File: src/rtl/mux_scan_pkg.sv
// Shared definitions for the mux scan sequencer: FSM state encoding and
// default sizing for the channel count and dwell-count width.
package mux_scan_pkg;

    localparam int N_DEFAULT       = 4;
    localparam int DWELL_W_DEFAULT = 4;

    typedef enum logic {
        ST_IDLE = 1'b0,
        ST_SCAN = 1'b1
    } state_t;

endpackage

File: src/rtl/mux_dwell_timer.sv
// Reloadable down-counter that times how long each mux channel is held.
// load has priority over counting; zero flags the last cycle of a dwell.
module mux_dwell_timer #(
    parameter int W = 4
) (
    input  logic         clk,
    input  logic         rst_n,
    input  logic         load,
    input  logic         en,
    input  logic [W-1:0] reload,
    output logic         zero
);

    logic [W-1:0] dcnt;

    always_ff @(posedge clk or negedge rst_n) begin
        if (!rst_n) begin
            dcnt <= '0;
        end else if (load) begin
            dcnt <= reload;
        end else if (en && (dcnt != '0)) begin
            dcnt <= dcnt - 1'b1;
        end
    end

    assign zero = (dcnt == '0);

endmodule

File: src/rtl/mux_scan_sequencer.sv
// Steps an N:1 mux through every channel with a programmable dwell, packs one
// sample per channel into a frame word and offers it downstream.
module mux_scan_sequencer
    import mux_scan_pkg::*;
#(
    parameter  int N       = N_DEFAULT,
    parameter  int DWELL_W = DWELL_W_DEFAULT,
    localparam int SEL_W   = $clog2(N)
) (
    input  logic               clk,
    input  logic               rst_n,
    input  logic               start,
    input  logic               stop,
    input  logic [DWELL_W-1:0] dwell,
    input  logic               mux_o,
    output logic               mux_en,
    output logic [SEL_W-1:0]   mux_sel,
    output logic [N-1:0]       frame,
    output logic               frame_valid,
    input  logic               frame_ready,
    output logic               busy,
    output logic               overrun
);

    state_t             state;
    logic [DWELL_W-1:0] dwell_q;
    logic               stop_pending;
    logic [N-2:0]       shadow;
    logic               dwell_zero;

    logic start_go;
    logic step;
    logic frame_done;
    logic handshake;

    // Handshake: a frame transfers on any clk edge where frame_valid && frame_ready;
    // frame_valid never drops and frame never changes until that transfer happens.
    assign start_go   = (state == ST_IDLE) && start;
    assign step       = (state == ST_SCAN) && dwell_zero;
    assign frame_done = step && (mux_sel == SEL_W'(N - 1));
    assign handshake  = frame_valid && frame_ready;
    assign busy       = (state == ST_SCAN);

    mux_dwell_timer #(
        .W (DWELL_W)
    ) u_timer (
        .clk    (clk),
        .rst_n  (rst_n),
        .load   (start_go || step),
        .en     (state == ST_SCAN),
        .reload (start_go ? dwell : dwell_q),
        .zero   (dwell_zero)
    );

    always_ff @(posedge clk or negedge rst_n) begin
        if (!rst_n) begin
            state        <= ST_IDLE;
            dwell_q      <= '0;
            stop_pending <= 1'b0;
            shadow       <= '0;
            mux_en       <= 1'b0;
            mux_sel      <= '0;
            frame        <= '0;
            frame_valid  <= 1'b0;
            overrun      <= 1'b0;
        end else begin
            case (state)
                ST_IDLE: begin
                    if (start) begin
                        dwell_q      <= dwell;
                        mux_sel      <= '0;
                        mux_en       <= 1'b1;
                        overrun      <= 1'b0;
                        stop_pending <= stop;
                        state        <= ST_SCAN;
                    end
                end
                ST_SCAN: begin
                    if (stop) begin
                        stop_pending <= 1'b1;
                    end
                    if (dwell_zero) begin
                        for (int k = 0; k < N - 1; k++) begin
                            if (mux_sel == SEL_W'(k)) begin
                                shadow[k] <= mux_o;
                            end
                        end
                        if (mux_sel != SEL_W'(N - 1)) begin
                            mux_sel <= mux_sel + 1'b1;
                        end else begin
                            mux_sel <= '0;
                            // A stop seen on this very edge still buys one more frame.
                            if (stop_pending) begin
                                stop_pending <= 1'b0;
                                mux_en       <= 1'b0;
                                state        <= ST_IDLE;
                            end
                        end
                    end
                end
                default: state <= ST_IDLE;
            endcase

            // The last channel's sample is taken straight from mux_o.
            if (frame_done) begin
                if (!frame_valid || frame_ready) begin
                    frame       <= {mux_o, shadow};
                    frame_valid <= 1'b1;
                end else begin
                    overrun <= 1'b1;
                end
            end else if (handshake) begin
                frame_valid <= 1'b0;
            end
        end
    end

endmodule

File: config.mk
export PLATFORM = ihp-sg13g2
export DESIGN_NAME = mux_scan_sequencer
export DESIGN_NICKNAME = d
export VERILOG_FILES = /design/src/rtl/mux_scan_pkg.sv /design/src/rtl/mux_dwell_timer.sv /design/src/rtl/mux_scan_sequencer.sv
export SDC_FILE = /design/constraint.sdc
export NUM_CORES = 1
export LEC_CHECK = 0
export BUFFER_PORTS_ARGS = -buffer_cell sg13g2_buf_1
export CORE_AREA = 35 35 98 101
export CTS_CLUSTER_SIZE = 5
export DETAILED_ROUTE_END_ITERATION = 7
export DIE_AREA = 0 0 133 136
export GPL_TIMING_DRIVEN = 1
export PLACE_DENSITY = 0.69
export SLEW_MARGIN = 5
export SYNTH_ARGS = -nofsm -noshare
export SYNTH_HDL_FRONTEND = slang
export SYNTH_HIERARCHICAL = 1
export SYNTH_SLANG_ARGS = --single-unit
export TNS_END_PERCENT = 1
File: constraint.sdc
create_clock -name clk -period 1.5 [get_ports clk]
set_input_delay 0.075 -clock clk [delete_from_list [all_inputs] [get_ports clk]]
set_output_delay 0.075 -clock clk [all_outputs]
set_load 0.02 [all_outputs]
After elaboration in Yosys (flattened, before gate mapping). Index checks and enable logic that the tools add are counted.

Input port bits: 10. Output and inout bits: 10. Memory bits (writable): 0. Memory bits (read-only): 0. Latch bits: 0. Word-level logic and storage cells: 75. Memories kept: 0. Register bits after elaboration: 22.

$add $sub $neg: 2. Bitwise logic cells: 1. Divide/modulo/power cells: 0. Reduce and logical (&&, ||, !) cells: 21. Muxes and demuxes: 30. Shift operators: 0. Order comparisons: 0. Eq/ne operators: 9. Multipliers: 0.

Operator list (count): $mux 1 (20); $mux 4 (3); $reduce_and 3->1 (3); $reduce_and 2->1 (4); $mux 2 (3); $ne 2x1->1 const B (3); $ne 2x2->1 const B (3); $pmux 1 s2 (3); $logic_and 1x1->1 (5); $eq 2x2->1 const B (2); $logic_not 4->1 (1); $pmux 2 s2 (1); $reduce_and 4->1 (1); $reduce_bool 2->1 (2); $reduce_bool 4->1 (1); $sub 4x1->4 const B (1); $add 2x1->2 const B (1); $eq 2x1->1 const B (1); $logic_not 2->1 (1); $logic_or 1x1->1 (2); $logic_not 1->1 (1); $not 1->1 (1).

Depth between registers and ports, before layout. Gate-level depths: netlist of the first run.

Depth after elaboration: 5. Mapped depth: 6.

By module. The synthesis of the first run kept the hierarchy.

By module, submodules not included: mux_scan_sequencer (times used 1, area each 1380.7 sq um, cells an instance 60); mux_dwell_timer (times used 1, area each 402.8 sq um, cells an instance 24).

Worst setup path before layout of the first run. OpenSTA, ideal clock, no wires.

Path kind: register to register. Start: reg u_timer.dcnt[1]. End: reg frame[0]. Stages on the path, launching flop included: 6. Path slack: 0.321 ns. Arrival time: 1.057 ns. Buffers on the path: 1. Period minus slack after synthesis: 1.179 ns. Cell sequence: dfrbpq_1 > nor4_2 > and4_2 > and2_1 > buf_4 > mux2_1.

Longest elaborated chain between the ends: 4.

RTL lines: start: declaration (RTL line mux_dwell_timer.sv:14) `logic [W-1:0] dcnt;`; start signal: assignment (RTL line mux_dwell_timer.sv:20) `dcnt <= reload;`; start signal: assignment (RTL line mux_dwell_timer.sv:22) `dcnt <= dcnt - 1'b1;`; $logic_not 4->1 (RTL line mux_dwell_timer.sv:26) `assign zero = (dcnt == '0);`; via dwell_zero (RTL line mux_scan_sequencer.sv:29) `logic dwell_zero;`; $logic_and 1x1->1 (RTL line mux_scan_sequencer.sv:39) `assign step = (state == ST_SCAN) && dwell_zero;`; $logic_and 1x1->1 (RTL line mux_scan_sequencer.sv:40) `assign frame_done = step && (mux_sel == SEL_W'(N - 1));`; $reduce_and 2->1 (no source line); end signal: assignment (RTL line mux_scan_sequencer.sv:107) `frame <= {mux_o, shadow};`; end: declaration (RTL line mux_scan_sequencer.sv:18) `output logic [N-1:0] frame,`.

The timed path passes the listed nets, and every way through them passes these cells. A chain may end at the register's enable or synchronous reset.

Worst setup path in the final report of the first run.
Start: reg u_timer.dcnt[1]. End: reg u_timer.dcnt[2].

Longest elaborated chain between the ends: 4. Elaborated cells on any way between the ends: 9. Classes of those cells: add/sub (1); mux (2); reduce/logical (6).

RTL lines: $logic_not 4->1 * (RTL line mux_dwell_timer.sv:26); via dwell_zero (RTL line mux_scan_sequencer.sv:29); $logic_and 1x1->1 * (RTL line mux_scan_sequencer.sv:39); $logic_or 1x1->1 * (RTL line mux_scan_sequencer.sv:49) `.load (start_go || step),`; $mux 4 or $reduce_bool 2->1 (tied branches).

The timed path passes the listed nets; every way through them passes the cells marked *. The select of a mux whose other input is x is not followed.

==> impl_metrics.yaml, run 1 <==
placement:
  place_congestion: 0.4953
  place_ws_ps: 363.7
  numPortBuffers: 19
  dp.cells: 107
  hpwl_mm: 2.423
timing:
  drv_slew: 0
  fanout_violations: 0
  fmax_mhz: 852.2
  fin_setup_tns_ps: 0
  timing.final.crit_period_ps: 1173
  grt_setup_unrepaired: "false"
  hold_viol_final: 0
  post-route-worst-setup-slack_ps: 326.6
  finalSetupViolCount: 0
  tightest_slew_ps: 201.6
  finalClockSkew_ps: 3.770
  slew_headroom_pct: 91.96
  fin_crit_sh_pct: 78.23
clock_network:
  cts_buffers: 5
  clk_pin_slew_worst_paths_ps: 60
  cts_setup_buffers: 0
  cts_tree: "done"
  cts.htree.levels: 2
  holdBufCountCts: 0
  root_buffer: "buf_2"
  clockBufferDepth: 2
  clk_latency_ps: 200
  post_cts_resize_count: 0
  clock_sinks: 22
critical_path:
  crit_arrival_ps: 1250
  path_class: "flop to flop"
  endpoint_kind: "flop"
  start_kind: "flop"
  path_max_fanout: 8
  worstPathRequired_ps: 1580
power:
  power.leakage_nw: 120.3
  ir_worst_vdd_mv: 13.36
  pwr-share-comb_pct: 28.9
  power.switching_uw: 563.9
  intPower_mw: 1.532
  power_density_mw_per_mm2: 1048
  sw_frac_of_total_pct: 26.90
  p_seq_share_pct: 62.0
  pwr-share-clk_pct: 9.2
detailed_routing:
  route.metal4.wl_um: 37
  drtPass1Iterations: 4
  ant_nets: 0
  drt-initial-drc-count: 27
  avgViaCountPerCell: 6.149
  drc: 0
  wl_metal3_mm: 1.658
  wl_per_cell_um: 27.11
  wirelength_mm: 3.090
  dr_total_vias: 701
  drt-metal2-wl_mm: 1.394
cells_and_area:
  areaGrowthSynthToFinish_pct: 12.11
  drive_gt1_share_pct: 8.772
  finalNonFillerCells: 114
  antennaDiodeCount: 0
  final_nets: 124
synth:
  yosysTopAreaCellShare_pct: 60.43
  synth_top_flop_cell: "dfrbpq_1"
  synth_commonest_cells: "dfrbpq_1 (22), mux2_1 (12), nand2_1 (7), nand2b_1 (6), o21ai_1 (6)"
  synth-seq-cells: 22
  seq_area_frac_synth_pct: 60.43
  synth.most_common_cell: "dfrbpq_1"
  yosys.area.top_type: "dfrbpq_1"
  synth_fp_nets: 94
  yosys-top-cells-area: "dfrbpq_1 (60%), mux2_1 (12%), nand2b_1 (3.1%), o21ai_1 (3.1%), nand2_1 (2.8%)"
  syn_inst: 84
  synth-warning-count: 4
  synth_cell_types: 23
  syn_area_mm2: 0.001784
  syn_avg_cell_area_um2: 21.23
die:
  ios: 20
  die_h_um: 136
  start_util_pct: 46.90
  nWellTaps: 0
  rows: 16
  dieArea_mm2: 0.01809
  fp.coreArea_mm2: 0.003803
  fp.dieW_um: 133
global_route:
  first_global_vias: 743
  globalRouteOverflowTotal: 0
  grt_pass1_wl_mm: 4.780
  groute.usage.overall_pct: 2.507
  grt_max_degree: 9
  antenna_found_initial: 0
worst_hold_path:
  min_path_type: "primary input to flop"
run_status:
  status: "complete, no violations"
job:
  maxCapViolCount: 0
[stage by stage]
| stage | power (mW) | area (µm²) | hold WS, ps | utilization [%] |
|---|---|---|---|---|
| CTS | 2.121 | 1999 | 48.79 | 52.58 |
| global route | 2.221 | 1999 | 53.82 | 52.58 |
| finish | 2.096 | 1999 | 54.79 | 52.58 |
| global placement | 1.920 | 1943 | 266.9 | 51.10 |
| floorplan | 1.737 | 1784 | 172.0 | - |
| detailed placement | 1.928 | 1943 | 268.1 | 51.10 |
[path summary, 6_finish.rpt]
path / cells after the start / endpoint / slack (ps) / startpoint
setup / recovery: 7 / u_timer/dcnt[2]$_DFFE_PN0P_ / 330 / u_timer/dcnt[1]$_DFFE_PN0P_
hold / removal: 3 / stop_pending$_DFFE_PN0P_ / 50 / stop
setup reg to reg: 7 / u_timer/dcnt[2]$_DFFE_PN0P_ / 330 / u_timer/dcnt[1]$_DFFE_PN0P_
hold reg to reg: 2 / overrun$_DFF_PN0_ / 290 / overrun$_DFF_PN0_
max in group asynchronous: 2 / frame[0]$_DFFE_PN0P_ / 1090 / rst_n
min in group asynchronous: 1 / u_timer/dcnt[1]$_DFFE_PN0P_ / 140 / rst_n
[cell families (layout without fill, tap and decap cells)]
| family | count (synthesis) | after routing | share of synthesized area, % |
|---|---|---|---|
| AOI/OAI and AO/OA | 12 | 12 | 6.812 |
| DFF | 22 | 22 | 60.43 |
| muxes | 12 | 12 | 12.21 |
| buffers and inverters | 5 | 35 | 2.035 |
| and+or+nand+nor | 31 | 31 | 16.89 |
| xor gates and xnor gates | 2 | 2 | 1.628 |
[power groups by stage]
stage                     clock, mW  sequential [mW]  combinational [mW]
final                         0.192             1.30               0.606
after floorplan                   0             1.36               0.379
after global routing          0.221             1.32               0.678
after detailed placement          0             1.32               0.612
after CTS                     0.200             1.30               0.620
after global placement            0             1.31               0.613
[registers in the layout, summed over array words and instances, names as in the netlist]
signal,flops
dwell_q,4
frame,4
u_timer/dcnt,4
shadow,3
mux_sel,2
busy,1
frame_valid,1
mux_en,1
overrun,1
stop_pending,1
[worst max-delay path: stages (launching register included)]
cell and delay, ps:
dfrbpq_1 240, nor4_2 150, buf_1 180, nand2_1 120, nand2b_1 160, nor2_1 60, nand4_1 50, nand3_1 80
[cell usage in the layout (no fill, tap or decap), types with 2 or more instances in the layout]
master     n
nor3_1     3
nor2_1     4
o21ai_1    6
a21oi_1    2
nand2b_1   6
a22oi_1    2
inv_1      6
buf_1     24
nand2_1    7
dfrbpq_1  22
nand4_1    3
buf_2      5
xor2_1     2
mux2_1    12
[area by class of cell]
class                      instances  area (µm²)
fill                             221        1804
sequential                        22        1078
multi-input combinational         57       669.5
timing repair buffer              24       174.2
clock buffer                       5       45.36
inverter                           4       21.77
clock inverter                     2       10.89
[per-layer routing]
| layer | GRT usage [%] | part of all wire [%] |
|---|---|---|
| Metal2 | 5.122 | 45 |
| Metal3 | 4.905 | 54 |
| Metal4 | 0 | 1.2 |
| Metal5 | 0 | 0 |
No activity file was read; power rests on OpenSTA's default activity.
==> run 2, diff against run 1 <==
- PLACE_DENSITY: 0.69 -> 0.72
- clock period: 1.5 -> 1.05 ns (I/O delays scaled with it)
==> impl_metrics.yaml, run 2 (synthesis results as in run 1) <==
power:
  power.leakage_nw: 116.8
  ir_worst_vdd_mv: 10.54
  power_density_mw_per_mm2: 1479
  power.total_mw: 3.106
placement:
  place_congestion: 0.4833
  dpl_cell_area_mm2: 0.002009
  numPortBuffers: 19
  hpwl_mm: 2.593
  place_ws_ps: -33.74
die:
  start_util_pct: 46.90
  ios: 20
  rows: 16
  die_h_um: 136
  dieArea_mm2: 0.01809
  fp.coreArea_mm2: 0.003803
  fp.dieW_um: 133
  nWellTaps: 0
global_route:
  grt_pass1_wl_mm: 4.960
  antenna_found_initial: 0
  groute.usage.overall_pct: 2.607
  grt_max_degree: 9
  first_global_vias: 765
  globalRouteOverflowTotal: 0
cells_and_area:
  mostFrequentLayoutCells: "buf_1 (31), dfrbpq_1 (19), mux2_1 (12)"
  final_nets: 134
  stdcell_area_mm2: 0.002099
  fill_cells: 211
  final_common_cell: "buf_1"
  areaGrowthSynthToFinish_pct: 17.70
  antennaDiodeCount: 0
  drive_gt1_share_pct: 15.20
  post-route-util_pct: 55.20
  reg_top3: "dwell_q (4), frame (4), u_timer/dcnt (4)"
detailed_routing:
  dr_total_vias: 704
  drt-initial-drc-count: 28
  avgViaCountPerCell: 5.632
  top_layer_used: "Metal4"
  drc: 0
  route.metal4.wl_um: 62
  wl_metal3_mm: 1.443
  ant_nets: 0
  wirelength_mm: 3.257
  drtPass1Iterations: 4
  drt-metal2-wl_mm: 1.751
  wl_per_cell_um: 26.06
timing:
  fin_crit_sh_pct: 101.6
  drv_slew: 0
  fmax_mhz: 937.5
  timing.final.crit_period_ps: 1067
  slew_headroom_pct: 91.88
  tightest_slew_ps: 203.6
  holdWs_ps: 28.34
  post-route-worst-setup-slack_ps: -16.71
  hold_viol_final: 0
  fanout_violations: 0
  finalSetupViolCount: 4
  grt_setup_unrepaired: "true"
  finalClockSkew_ps: 8.395
critical_path:
  worstPathRequired_ps: 1140
  path_max_fanout: 4
  reg2reg_setup_slack_ps: -20
  path_class: "flop to flop"
  start_kind: "flop"
  endpoint_kind: "flop"
  crit_arrival_ps: 1150
clock_network:
  cts_tree: "done"
  root_buffer: "buf_2"
  cts.htree.levels: 2
  cts_buffers: 5
  clk_pin_slew_worst_paths_ps: 70
  clock_sinks: 22
  clockBufferDepth: 2
  clk_latency_ps: 200
worst_hold_path:
  min_path_type: "primary input to flop"
run_status:
  status: "complete, but fails checks"
  violations: "setup timing"
job:
  maxCapViolCount: 0
## run 2: changes by cell type in the layout (fill, tap and decap cells not counted)
cell,previous run,this run
buf_2,5,9
nand2b_2,1,2
buf_1,24,31
and2_2,0,1
nand2b_1,6,5
and2_1,1,0
dfrbpq_1,22,19
dfrbpq_2,0,3
## run 2: per-layer routing
metal | track usage (%) | up-vias
Metal2 | 6.212 | 297
Metal4 | 0 | 0
Metal5 | 0 | -
Metal3 | 4.417 | 14
Metal1 | - | 393
## run 2: layout make-up
class,instances,area [µm²],share of cell area [%]
Clock buffer,6,52.62,2.506
Inverter,4,21.77,1.037
Sequential cell,22,1083,51.60
Timing Repair Buffer,34,254.0,12.10
Clock inverter,2,10.89,0.5186
Multi-Input combinational cell,57,676.8,32.24
## run 2: per-stage QoR
| stage | std cells | TNS (ps) |
|---|---|---|
| 6_report | 125 | -55.94 |
| 5_1_grt | 125 | -457.9 |
| 4_1_cts | 124 | -30.48 |
| 3_5_place_dp | 115 | -122.5 |
| 3_3_place_gp | 115 | 0 |
| 2_1_floorplan | 84 | -462.1 |
## run 2: report_power, final
part | total, mW | switching, mW | internal (mW)
Sequential | 1.81 | 0.131 | 1.68
Clock | 0.287 | 0.176 | 0.111
Combinational | 1.01 | 0.533 | 0.478
Total | 3.11 | 0.839 | 2.27
## run 2: critical path: stages (launching register included)
cell and delay (ps):
dfrbpq_2 210, nor4_2 200, and4_2 240, and2_2 140, mux2_1 160
## run 2: path summary, 6_finish.rpt
kind                            cells after the start                           to                   startpoint
max in group asynchronous                           2           mux_en$_DFFE_PN0P_                        rst_n
worst max-delay path                                4         frame[1]$_DFFE_PN0P_  u_timer/dcnt[3]$_DFFE_PN0P_
min in group asynchronous                           1  u_timer/dcnt[3]$_DFFE_PN0P_                        rst_n
worst min register to register                      2            overrun$_DFF_PN0_            overrun$_DFF_PN0_
worst max register to register                      4         frame[1]$_DFFE_PN0P_  u_timer/dcnt[3]$_DFFE_PN0P_
worst min-delay path                                3     stop_pending$_DFFE_PN0P_                         stop
## run 2: repair_timing
item                                    in CTS  in global routing
endpoints found under the hold margin        0                  0
hold buffers                                 0                  0
pin swaps                                    1                  2
endpoints found under the setup margin       5                 10
gates resized for setup                      1                  3
setup buffers                                1                  1
==> run 3, diff against run 2 <==
- PLACE_DENSITY: 0.72 -> 0.71
- SYNTH_HIERARCHICAL: 1 -> not set
==> impl_metrics.yaml, run 3 <==
clock_network:
  clk_pin_slew_worst_paths_ps: 70
  root_buffer: "buf_2"
  cts_buffers: 5
  cts.htree.levels: 2
  holdBufCountCts: 0
  clock_sinks: 22
  cts_tree: "done"
  clk_latency_ps: 200
  clockBufferDepth: 2
synth:
  yosys-top-cells-area: "dfrbpq_1 (62%), mux2_1 (12%), o21ai_1 (5.2%), nor2b_1 (2.6%), nand3_1 (2.1%)"
  syn_inst: 83
  synth-seq-cells: 22
  syn_avg_cell_area_um2: 21.10
  yosysTopAreaCellShare_pct: 61.56
  seq_area_frac_synth_pct: 61.56
  yosys.area.top_type: "dfrbpq_1"
  synth_fp_nets: 93
  synth.most_common_cell: "dfrbpq_1"
  synth_commonest_cells: "dfrbpq_1 (22), mux2_1 (12), o21ai_1 (10), nor2_1 (5), nor2b_1 (5)"
  synth_top_flop_cell: "dfrbpq_1"
  synth_cell_types: 19
  syn_area_mm2: 0.001751
  synth-warning-count: 1
power:
  power.leakage_nw: 117.7
  power.total_mw: 2.764
  power_density_mw_per_mm2: 1352
  ir_worst_vdd_mv: 9.070
global_route:
  globalRouteOverflowTotal: 0
  first_global_vias: 745
  groute.usage.overall_pct: 2.568
  antenna_found_initial: 0
  grt_max_degree: 9
  grt_pass1_wl_mm: 4.982
cells_and_area:
  post-route-util_pct: 53.77
  final_nets: 131
  reg_top3: "dwell_q (4), frame (4), u_timer.dcnt (4)"
  mostFrequentLayoutCells: "buf_1 (30), dfrbpq_1 (21), mux2_1 (12)"
  drive_gt1_share_pct: 8.197
  areaGrowthSynthToFinish_pct: 16.79
  final_common_cell: "buf_1"
  antennaDiodeCount: 0
detailed_routing:
  dr_total_vias: 698
  wirelength_mm: 3.280
  drc: 0
  avgViaCountPerCell: 5.721
  ant_nets: 0
  wl_per_cell_um: 26.89
  drtPass1Iterations: 3
  drt-initial-drc-count: 11
job:
  maxCapViolCount: 0
die:
  fp.dieW_um: 133
  start_util_pct: 46.04
  rows: 16
  nWellTaps: 0
  fp.coreArea_mm2: 0.003803
  die_h_um: 136
  dieArea_mm2: 0.01809
  ios: 20
critical_path:
  r2r_cells: 5
  endpoint_kind: "flop"
  cpPeakStageDelay_ps: 190
  path_class: "flop to flop"
  critical_path.cell_chain: "nand2b_2 -> nor4_2 -> buf_2 -> nand3b_1 -> mux2_1"
  slowest_stage: "dfrbpq_1"
  worstPathRequired_ps: 1140
  path_max_fanout: 5
  start_kind: "flop"
  crit_arrival_ps: 1070
timing:
  finalSetupViolCount: 0
  drv_slew: 0
  fanout_violations: 0
  tightest_slew_ps: 222.8
  post-route-worst-setup-slack_ps: 67.40
  finalClockSkew_ps: 6.009
  slew_headroom_pct: 91.12
  fmax_mhz: 1018
  hold_viol_final: 0
  timing.final.crit_period_ps: 982.6
  fin_crit_sh_pct: 93.58
placement:
  place_ws_ps: 21.14
  numPortBuffers: 19
  hpwl_mm: 2.626
  place_congestion: 0.4924
run_status:
  status: "complete, no violations"
worst_hold_path:
  min_path_type: "primary input to flop"
  min_path_cells: 3
## run 3: cell types whose count changed after synthesis, sizes merged, moves of 2 or more
cell / before / now
nand4: 3 / 1
nand3b: 0 / 2
nand2: 7 / 4
nand3: 1 / 4
o21ai: 6 / 10
nand2b: 7 / 3
nor2b: 2 / 5
xor2: 2 / 0
## run 3: final timing paths
| kind | start | end | slack, ps |
|---|---|---|---|
| max in group asynchronous | rst_n | dwell_q[2]$_DFFE_PN0P_ | 620 |
| setup / recovery | u_timer.dcnt[0]$_DFFE_PN0P_ | shadow[2]$_DFFE_PN0P_ | 70 |
| min in group asynchronous | rst_n | shadow[0]$_DFFE_PN0P_ | 140 |
| hold reg to reg | mux_en$_DFFE_PN0P_ | mux_en$_DFFE_PN0P_ | 320 |
| hold / removal | dwell[2] | u_timer.dcnt[2]$_DFFE_PN0P_ | 20 |
| setup reg to reg | u_timer.dcnt[0]$_DFFE_PN0P_ | shadow[2]$_DFFE_PN0P_ | 70 |
## run 3: area by class of cell
class | instances | area (µm²)
sequential | 22 | 1080
fill | 217 | 1758
clock inverter | 2 | 10.89
multi-input combinational | 57 | 651.4
inverter | 4 | 21.77
timing repair buffer | 31 | 228.6
clock buffer | 6 | 52.62
## run 3: timing repair
| item | CTS | global route |
|---|---|---|
| setup endpoints to repair | 0 | 9 |
| resized for setup | 0 | 2 |
| setup buffers | 0 | 2 |
## run 3: power breakdown
| group | switching [mW] | internal [mW] |
|---|---|---|
| clock | 0.179 | 0.112 |
| sequential | 0.158 | 1.61 |
| combinational | 0.359 | 0.350 |
| total | 0.696 | 2.07 |
## run 3: kinds of logic after synthesis
| kind of cell | Yosys count | share of synthesized area (%) |
|---|---|---|
| simple gates | 31 | 17.41 |
| flops | 22 | 61.56 |
| compound gates | 14 | 7.356 |
| mux | 12 | 12.44 |
| buf+inv | 4 | 1.244 |
## run 3: critical path: cells and delay by family, from the launching register on
| family | cells | cell delay (ps) |
|---|---|---|
| AND/OR/NAND/NOR | 3 | 400 |
| flip-flops | 1 | 190 |
| multiplexers | 1 | 160 |
| buffers and inverters | 1 | 140 |
## run 3: per-layer routing
| metal | routed length (µm) | up-vias | global-route usage, % |
|---|---|---|---|
| Metal1 | - | 389 | - |
| Metal2 | 1698 | 305 | 5.806 |
| Metal3 | 1556 | 4 | 4.593 |
| Metal4 | 26 | 0 | 0 |
| Metal5 | 0 | - | 0 |
## run 3: through the flow
stage                     std cells  hold slack [ps]  setup TNS, ps  cell area, µm²
after global placement          112            223.1              0            1963
after CTS                       120            10.89              0            2027
final                           122            21.58              0            2045
after detailed placement        112            234.7              0            1963
after global routing            122            3.002         -7.181            2045
after floorplan                  83            148.1         -337.7            1753
